==> src/rtl/debug_tx_fifo_pkg.sv <==
// Shared definitions for the debug transmit FIFO: drain FSM encodings and default depth.
// The FSM encodings sit here so the other debug peripheral blocks can use the same names.
package debug_tx_fifo_pkg;

   localparam int DEFAULT_DEPTH_LOG2 = 8;

   typedef enum logic [1:0] {
      s_TXF_IDLE      = 2'd0,
      s_TXF_LOAD      = 2'd1,
      s_TXF_SEND      = 2'd2,
      s_TXF_WAIT_DONE = 2'd3
   } txf_state_t;

endpackage

==> src/rtl/debug_fifo_ram.sv <==
// Simple dual-port byte RAM with synchronous write and registered read.
// The read register updates only when a read is requested, so data holds between pops.
module debug_fifo_ram #(
   parameter int ADDR_W = 8
) (
   input  logic              i_Clock,
   input  logic              i_Wr_En,
   input  logic [ADDR_W-1:0] i_Wr_Addr,
   input  logic [7:0]        i_Wr_Data,
   input  logic              i_Rd_En,
   input  logic [ADDR_W-1:0] i_Rd_Addr,
   output logic [7:0]        o_Rd_Data
);

   logic [7:0] mem_q [0:(1<<ADDR_W)-1];
   logic [7:0] rd_data_q;

   always_ff @(posedge i_Clock) begin
      if (i_Wr_En) begin
         mem_q[i_Wr_Addr] <= i_Wr_Data;
      end
   end

   always_ff @(posedge i_Clock) begin
      if (i_Rd_En) begin
         rd_data_q <= mem_q[i_Rd_Addr];
      end
   end

   assign o_Rd_Data = rd_data_q;

endmodule

==> src/rtl/debug_tx_fifo.sv <==
// Byte FIFO between debug command logic and the UART transmitter, with a drain FSM
// that pops queued bytes in order and runs the transmitter's DV/Done handshake.
module debug_tx_fifo
   import debug_tx_fifo_pkg::*;
#(
   parameter int DEPTH_LOG2 = DEFAULT_DEPTH_LOG2
) (
   input  logic                  i_Clock,
   input  logic                  i_Reset_N,
   input  logic                  i_Wr_DV,
   input  logic [7:0]            i_Wr_Byte,
   input  logic                  i_Flush,
   input  logic                  i_Drain_En,
   input  logic                  i_Clear_Overflow,
   output logic                  o_Full,
   output logic                  o_Empty,
   output logic [DEPTH_LOG2:0]   o_Count,
   output logic                  o_Overflow,
   output logic                  o_Busy,
   output logic                  o_Tx_DV,
   output logic [7:0]            o_Tx_Byte,
   input  logic                  i_Tx_Done
);

   localparam logic [DEPTH_LOG2:0]   FULL_COUNT = {1'b1, {DEPTH_LOG2{1'b0}}};
   localparam logic [DEPTH_LOG2:0]   CNT_ONE    = {{DEPTH_LOG2{1'b0}}, 1'b1};
   localparam logic [DEPTH_LOG2-1:0] PTR_ONE    = {{(DEPTH_LOG2-1){1'b0}}, 1'b1};

   txf_state_t            state_q, state_d;
   logic [DEPTH_LOG2-1:0] wr_ptr_q, wr_ptr_d;
   logic [DEPTH_LOG2-1:0] rd_ptr_q, rd_ptr_d;
   logic [DEPTH_LOG2:0]   count_q, count_d;
   logic                  overflow_q, overflow_d;
   logic                  tx_dv_q, tx_dv_d;
   logic [7:0]            tx_byte_q, tx_byte_d;

   logic                  full;
   logic                  empty;
   logic                  push_ok;
   logic                  push_drop;
   logic                  pop;
   logic [7:0]            ram_rd_data;

   // Full/empty come from the registered count, so nothing on the push side reaches an output.
   assign full      = (count_q == FULL_COUNT);
   assign empty     = (count_q == '0);
   assign push_ok   = i_Wr_DV & ~full & ~i_Flush;
   assign push_drop = i_Wr_DV &  full & ~i_Flush;
   assign pop       = (state_q == s_TXF_IDLE) & ~empty & i_Drain_En & ~i_Flush;

   debug_fifo_ram #(
      .ADDR_W (DEPTH_LOG2)
   ) u_ram (
      .i_Clock   (i_Clock),
      .i_Wr_En   (push_ok),
      .i_Wr_Addr (wr_ptr_q),
      .i_Wr_Data (i_Wr_Byte),
      .i_Rd_En   (pop),
      .i_Rd_Addr (rd_ptr_q),
      .o_Rd_Data (ram_rd_data)
   );

   always_comb begin
      wr_ptr_d   = wr_ptr_q;
      rd_ptr_d   = rd_ptr_q;
      count_d    = count_q;
      overflow_d = overflow_q;

      if (i_Flush) begin
         wr_ptr_d = '0;
         rd_ptr_d = '0;
         count_d  = '0;
      end else begin
         if (push_ok) begin
            wr_ptr_d = wr_ptr_q + PTR_ONE;
         end
         if (pop) begin
            rd_ptr_d = rd_ptr_q + PTR_ONE;
         end
         case ({push_ok, pop})
            2'b10:   count_d = count_q + CNT_ONE;
            2'b01:   count_d = count_q - CNT_ONE;
            default: count_d = count_q;
         endcase
      end

      // A dropped push outranks a same-cycle clear so no overflow event is lost.
      if (push_drop) begin
         overflow_d = 1'b1;
      end else if (i_Clear_Overflow) begin
         overflow_d = 1'b0;
      end
   end

   always_comb begin
      state_d   = state_q;
      tx_dv_d   = 1'b0;
      tx_byte_d = tx_byte_q;

      case (state_q)
         s_TXF_IDLE: begin
            if (pop) begin
               state_d = s_TXF_LOAD;
            end
         end
         s_TXF_LOAD: begin
            tx_byte_d = ram_rd_data;
            tx_dv_d   = 1'b1;
            state_d   = s_TXF_SEND;
         end
         s_TXF_SEND: begin
            state_d = s_TXF_WAIT_DONE;
         end
         s_TXF_WAIT_DONE: begin
            if (i_Tx_Done) begin
               state_d = s_TXF_IDLE;
            end
         end
         default: begin
            state_d = s_TXF_IDLE;
         end
      endcase
   end

   always_ff @(posedge i_Clock) begin
      if (!i_Reset_N) begin
         state_q    <= s_TXF_IDLE;
         wr_ptr_q   <= '0;
         rd_ptr_q   <= '0;
         count_q    <= '0;
         overflow_q <= 1'b0;
         tx_dv_q    <= 1'b0;
         tx_byte_q  <= 8'h00;
      end else begin
         state_q    <= state_d;
         wr_ptr_q   <= wr_ptr_d;
         rd_ptr_q   <= rd_ptr_d;
         count_q    <= count_d;
         overflow_q <= overflow_d;
         tx_dv_q    <= tx_dv_d;
         tx_byte_q  <= tx_byte_d;
      end
   end

   assign o_Full     = full;
   assign o_Empty    = empty;
   assign o_Count    = count_q;
   assign o_Overflow = overflow_q;
   assign o_Busy     = (state_q != s_TXF_IDLE);
   assign o_Tx_DV    = tx_dv_q;
   assign o_Tx_Byte  = tx_byte_q;

endmodule

==> config.mk <==
export PLATFORM = ihp-sg13g2
export DESIGN_NAME = debug_tx_fifo
export DESIGN_NICKNAME = d
export VERILOG_FILES = /design/src/rtl/debug_tx_fifo_pkg.sv /design/src/rtl/debug_fifo_ram.sv /design/src/rtl/debug_tx_fifo.sv
export SDC_FILE = /design/constraint.sdc
export NUM_CORES = 2
export LEC_CHECK = 0
export ABC_AREA = 1
export BUFFER_PORTS_ARGS = -buffer_cell sg13g2_buf_2
export CORE_ASPECT_RATIO = 0.5
export CORE_MARGIN = 25
export CORE_UTILIZATION = 40
export CTS_BUF_LIST = sg13g2_buf_2
export CTS_CLUSTER_DIAMETER = 100
export CTS_CLUSTER_SIZE = 8
export DETAILED_ROUTE_END_ITERATION = 8
export PLACE_DENSITY = 0.56
export SYNTH_ARGS = -nofsm -noshare
export SYNTH_HDL_FRONTEND = slang
export SYNTH_HIERARCHICAL = 1
export SYNTH_SLANG_ARGS = --single-unit
export TNS_END_PERCENT = 5
==> constraint.sdc <==
create_clock -name i_Clock -period 1.9 [get_ports i_Clock]
set_input_delay 0.095 -clock i_Clock [delete_from_list [all_inputs] [get_ports i_Clock]]
set_output_delay 0.095 -clock i_Clock [all_outputs]
set_load 0.01 [all_outputs]
Word level (Yosys, flattened, before mapping):

Memory sizes are Yosys's and may differ from the RTL's. A register that Yosys moved wholly into a read port is not among the register bits.
Cells that the tools add are included.

* register bits after elaboration: 37
* bits in latches: 0
* bits in writable memories: 2048
* ROM bits: 0
* input bits: 15
* output and inout bits: 22
* logic and storage cells: 47
* memories kept: 1

Memories
* u_ram.mem_q: depth 256, width 8, read ports 1, clocked after Yosys merged registers in 1, wr ports 1, line debug_fifo_ram.sv:15 `logic [7:0] mem_q [0:(1<<ADDR_W)-1];`

* add/sub/neg operators: 4
* multipliers: 0
* div/mod/pow operators: 0
* magnitude comparators: 0
* equal/unequal tests: 8
* shifts and indexed selects: 0
* mux-type cells: 9
* bitwise logic cells: 11
* reductions and logical operators: 7

Operators with widths (number)
* 9-bit case mux with 2 select lines: 1
* 8-bit by 1-bit adder with 8-bit output (second input constant): 2
* 9-bit by 1-bit adder with 9-bit output (second input constant): 1
* 9-bit == test (second input constant): 1
* 9-bit logical NOT: 1
* 9-bit by 1-bit subtractor with 9-bit output (second input constant): 1
* 2-bit case mux with 4 select lines: 1
* 1-bit bitwise AND: 7
* 2-bit == test (second input constant): 3
* 2-bit nonzero test: 3
* 1-bit two-way mux: 5
* 2-bit by 1-bit == test with 1-bit output (second input constant): 2
* 2-bit two-way mux: 2
* 2-bit != test (second input constant): 2
* 1-bit NOT: 4
* 2-bit logical NOT: 1
* 2-bit AND reduction: 1
* 2-bit OR reduction: 1

Longest topological paths before layout:

* word-level depth: 7
* gate-level depth with buffers: 22
* gate-level depth less buffers: 22

Cells and area by module:

The synthesis kept the hierarchy.

By module, submodules not included
* debug_fifo_ram: instances 1, cells an instance 12065, area each 195478.0 um2, sequential area each 100721.0 um2
* debug_tx_fifo: instances 1, cells an instance 235, area each 3492.7 um2, sequential area each 1812.6 um2

Worst setup path before layout:

OpenSTA, ideal clock, no wires.

* path type: register -> register
* from: reg count_q[4], in the netlist o_Count[4]
* to: reg count_q[8], in the netlist o_Count[8]
* arrival time: 1.410 ns
* required time: 1.778 ns
* setup slack: 0.368 ns
* stages on the path, launching flop included: 16
* path buffers: 0
* period minus slack after synthesis: 1.532 ns
* path through: dfrbpq_1 nor2_2 nand2_2 nor2_2 nand2_2 nand2_2 nand2_2 xnor2_1 nor2b_2 nand2_2 nand2_2 nand4_1 a21oi_1 nand2_1 nand2_1 nor2b_1

* cells in the longest elaborated chain, start to end: 7

Ends and longest elaborated chain
* start: declaration: line debug_tx_fifo.sv:32 `logic [DEPTH_LOG2:0] count_q, count_d;`
* start signal: assignment: line debug_tx_fifo.sv:138 `count_q <= count_d;`
* 9-bit logical NOT: line debug_tx_fifo.sv:46 `assign empty = (count_q == '0);`
* 1-bit NOT: line debug_tx_fifo.sv:49 `assign pop = (state_q == s_TXF_IDLE) & ~empty & i_Drain_En & ~i_Flush;`
* 1-bit bitwise AND (3 in a row): line debug_tx_fifo.sv:49
* 2-bit by 1-bit == test with 1-bit output or 2-bit == test (tied branches): line debug_tx_fifo.sv:80 `case ({push_ok, pop})`
* 9-bit case mux with 2 select lines or 2-bit nonzero test (tied branches)

Parallel ways exist; a longest one is shown, timed or not.
A chain may end at the register's enable or synchronous reset.

==> flow_summary.json <==
{
  "status": "complete, but fails checks",
  "violations": "negative setup slack",
  "worst_pin_slew_ns": 0.614,
  "num_rows": 131,
  "wl_mm": 466,
  "drt-initial-drc-count": 4999,
  "cp-end-kind": "flip-flop",
  "p_seq_frac": 0.775,
  "antenna_left": 0,
  "p_comb_frac": 0.038,
  "leakage_nw": 17700,
  "synth.yosys.warnings": 4,
  "cts.sinks": 2093,
  "clkTransAtPathRegs_ns": 0.09,
  "r2r_cells": 19,
  "worstReg2RegStart": "rd_ptr_q[2]$_SDFFE_PP0P_",
  "drive_above_1_share": 0.120,
  "grt_max_degree": 9,
  "fmax_mhz": 455,
  "drv_cap": 0,
  "synth_area_um2": 199000,
  "root_buffer": "buf_2",
  "place_hpwl_mm": 361,
  "hold_viol": 0,
  "clock_latency_ns": 0.95,
  "rsz0062_at_grt": "true",
  "overflow": 0,
  "cp-start-kind": "flip-flop",
  "grt_pass1_wl_mm": 680,
  "synthCells": 12300,
  "nWellTaps": 0,
  "ir_worst_vdd_mv": 19.7,
  "final_util": 0.458,
  "die_w_mm": 1.05,
  "reg2reg_to": "u_ram/o_Rd_Data[5]$_DFFE_PP_",
  "gp_congestion": 0.479,
  "finalNetCount": 16000,
  "internal_power_mw": 63.6,
  "num_io_pins": 37,
  "critPathLaunch": "rd_ptr_q[2]$_SDFFE_PP0P_",
  "clockPowerShare": 0.187,
  "syn_to_final_growth_pct": 13.6,
  "h-tree-depth": 6,
  "cts_tree": "done",
  "drc": 0,
  "synth_seq_area_share": 0.515,
  "dieArea_um2": 575000,
  "grt_pass1_vias": 91600,
  "min_period_ns": 2.20,
  "drv_fanout": 0,
  "worst_ep_arrival_time_ns": 2.98,
  "fp.dieH_um": 549,
  "hold-path-cell-count": 6,
  "worst_slack_ns": -0.299,
  "power.density_nw_per_um2": 337,
  "wl_per_cell_um": 29.1,
  "finClkSkew_ns": 0.0686,
  "vias": 90200,
  "drtPass1Iterations": 5,
  "synth_seq_cells": 2093,
  "core_area_um2": 494000,
  "setup_viol": 8,
  "period_share": 1.16,
  "start_util": 0.403,
  "grtUsageTotal": 0.100,
  "slew_headroom": 0.755,
  "sw_frac_of_total": 0.165,
  "worst-path-max-fanout": 8,
  "hold_class": "in2reg",
  "setup.worst_path.end": "u_ram/o_Rd_Data[5]$_DFFE_PP_",
  "timing.hold.ws_ns": 0.261,
  "drv_slew": 0,
  "finalPower_mw": 76.2,
  "cts_buffer_depth": 4,
  "io_buffers": 36,
  "syn_avg_cell_area_um2": 16.2,
  "critPathRequiredTime_ns": 2.69,
  "n_antenna_cell": 0,
  "switching_power_mw": 12.5,
  "ys_types": 29,
  "rrSetupSlack_ns": -0.30,
  "viasPerCell": 5.63,
  "antenna_found_initial": 4,
  "cts_buffers": 335,
  "worstSetupPathType": "reg2reg"
}
==> flip-flops by register name, indices dropped and copies added, names as in the netlist <==
register and cells:
o_Tx_Byte 8, wr_ptr_q 8, state_q 2, rd_ptr_q 8
o_Count 9, o_Overflow 1, u_ram/mem_q 2048, u_ram/o_Rd_Data 8
o_Tx_DV 1
==> cell usage after synthesis <==
| cell type | n | area (µm²) |
|---|---|---|
| nor2b_1 | 6 | 54.4 |
| nand4_1 | 3 | 32.7 |
| buf_2 | 79 | 717 |
| inv_2 | 4 | 29.0 |
| dfrbpq_1 | 2093 | 103000 |
| o21ai_1 | 2375 | 21500 |
| inv_8 | 2 | 36.3 |
| nor2_2 | 4 | 43.5 |
| nand2b_1 | 474 | 4300 |
| a21oi_2 | 2 | 29.0 |
| a21o_1 | 3 | 38.1 |
| nand3_1 | 1443 | 13100 |
| inv_4 | 2 | 21.8 |
| xnor2_1 | 10 | 145 |
| inv_1 | 418 | 2280 |
| nand2_1 | 3387 | 24600 |
| nand2_2 | 30 | 327 |
| xor2_1 | 2 | 29.0 |
| nor3_1 | 65 | 590 |
| nand3b_1 | 90 | 1140 |
| nor2b_2 | 1 | 12.7 |
| inv_16 | 1 | 34.5 |
| buf_4 | 449 | 6520 |
| buf_8 | 448 | 10600 |
| a21oi_1 | 369 | 3350 |
| tiehi | 2 | 14.5 |
| buf_1 | 239 | 1730 |
| buf_16 | 79 | 3580 |
| nor2_1 | 220 | 1600 |
==> timing repair <==
item / 4_1_cts / 5_1_grt
endpoints found under the hold margin: 1485 / 3
hold buffers: 29 / 3
resized for setup: 127 / 148
setup buffers: 26 / 18
pin swaps: 76 / 114
endpoints found under the setup margin: 946 / 761
==> power groups by stage <==
stage	sequential, mW	combinational (mW)	clock [mW]
floorplan	60.5	1.59	0
global placement	60.6	2.75	0
detailed placement	60.6	2.75	0
CTS	59.0	2.81	14.3
global route	58.9	3.22	16.0
finish	59.0	2.89	14.3
==> how the worst min path moves through the flow <==
stage | from | slack, ns | end
3_5_place_dp | u_ram/mem_q[228][5]$_DFFE_PP_ | 0.28 | u_ram/mem_q[228][5]$_DFFE_PP_
4_1_cts | i_Reset_N | 0.03 | o_Tx_DV$_SDFF_PN0_
5_1_grt | i_Flush | 0.05 | o_Count[8]$_SDFFE_PP0P_
6_report | i_Flush | 0.26 | o_Count[8]$_SDFFE_PP0P_
3_3_place_gp | u_ram/mem_q[228][4]$_DFFE_PP_ | 0.27 | u_ram/mem_q[228][4]$_DFFE_PP_
2_1_floorplan | i_Clear_Overflow | 0.23 | o_Overflow$_SDFFE_PN0P_
==> layout make-up <==
class	instances	area (µm²)
timing repair buffer	2532	31200
clock inverter	1	10.9
fill	30000	268000
sequential	2093	103000
multi-input combinational	8484	71200
tie	2093	15200
clock buffer	377	3420
inverter	427	2420
==> kinds of logic (layout without fill, tap and decap cells) <==
group	after synthesis	in the layout	synth area share
compound gates	2749	2749	0.125
xor+xnor	12	12	0.000875
buf+inv	1721	3337	0.128
flops	2093	2093	0.515
other cells	2	2093	0.0000730
simple gates	5723	5723	0.230
==> per-layer routing <==
layer / wire (µm) / share of wire / up-vias / global-route usage
Metal3: 228000 / 0.49 / 1674 / 0.183
Metal1: - / - / 47200 / -
Metal4: 11500 / 0.025 / 53 / 0.00145
Metal2: 225000 / 0.48 / 41300 / 0.217
Metal5: 2420 / 0.0052 / - / 0.00164
==> critical path: stages (launching register included) <==
cell	delay, ns
dfrbpq_2	0.23
buf_16	0.09
buf_16	0.09
buf_16	0.07
buf_4	0.12
buf_1	0.13
buf_1	0.12
nand2_1	0.07
nand2_1	0.05
nand2_1	0.05
nand2_1	0.04
nand2_1	0.06
nand3_1	0.05
buf_4	0.12
nand3_1	0.08
nand3_1	0.06
nand3_1	0.36
nand3_1	0.12
nand3_1	0.12
nand2_1	0.06
==> layout by cell type (no fill, tap or decap), types with 217 or more instances in the layout <==
master,count
a21oi_1,364
buf_1,1077
buf_2,890
buf_4,518
buf_8,324
dfrbpq_1,2086
inv_1,415
nand2_1,3338
nand2b_1,473
nand3_1,1443
nor2_1,217
o21ai_1,2375
tiehi,2093
==> metrics by stage <==
stage / setup WS [ns] / cell area [µm²] / setup TNS (ns) / instances
6_report: -0.299 / 226000 / -1.75 / 16000
5_1_grt: -0.440 / 226000 / -10.91 / 16000
4_1_cts: -0.303 / 225000 / -2.40 / 16000
3_5_place_dp: -0.532 / 220000 / -21.43 / 15600
3_3_place_gp: -0.486 / 220000 / -19.07 / 15600
2_1_floorplan: 0.368 / 214000 / 0 / 14400
Power figures use the tool's default switching activity.
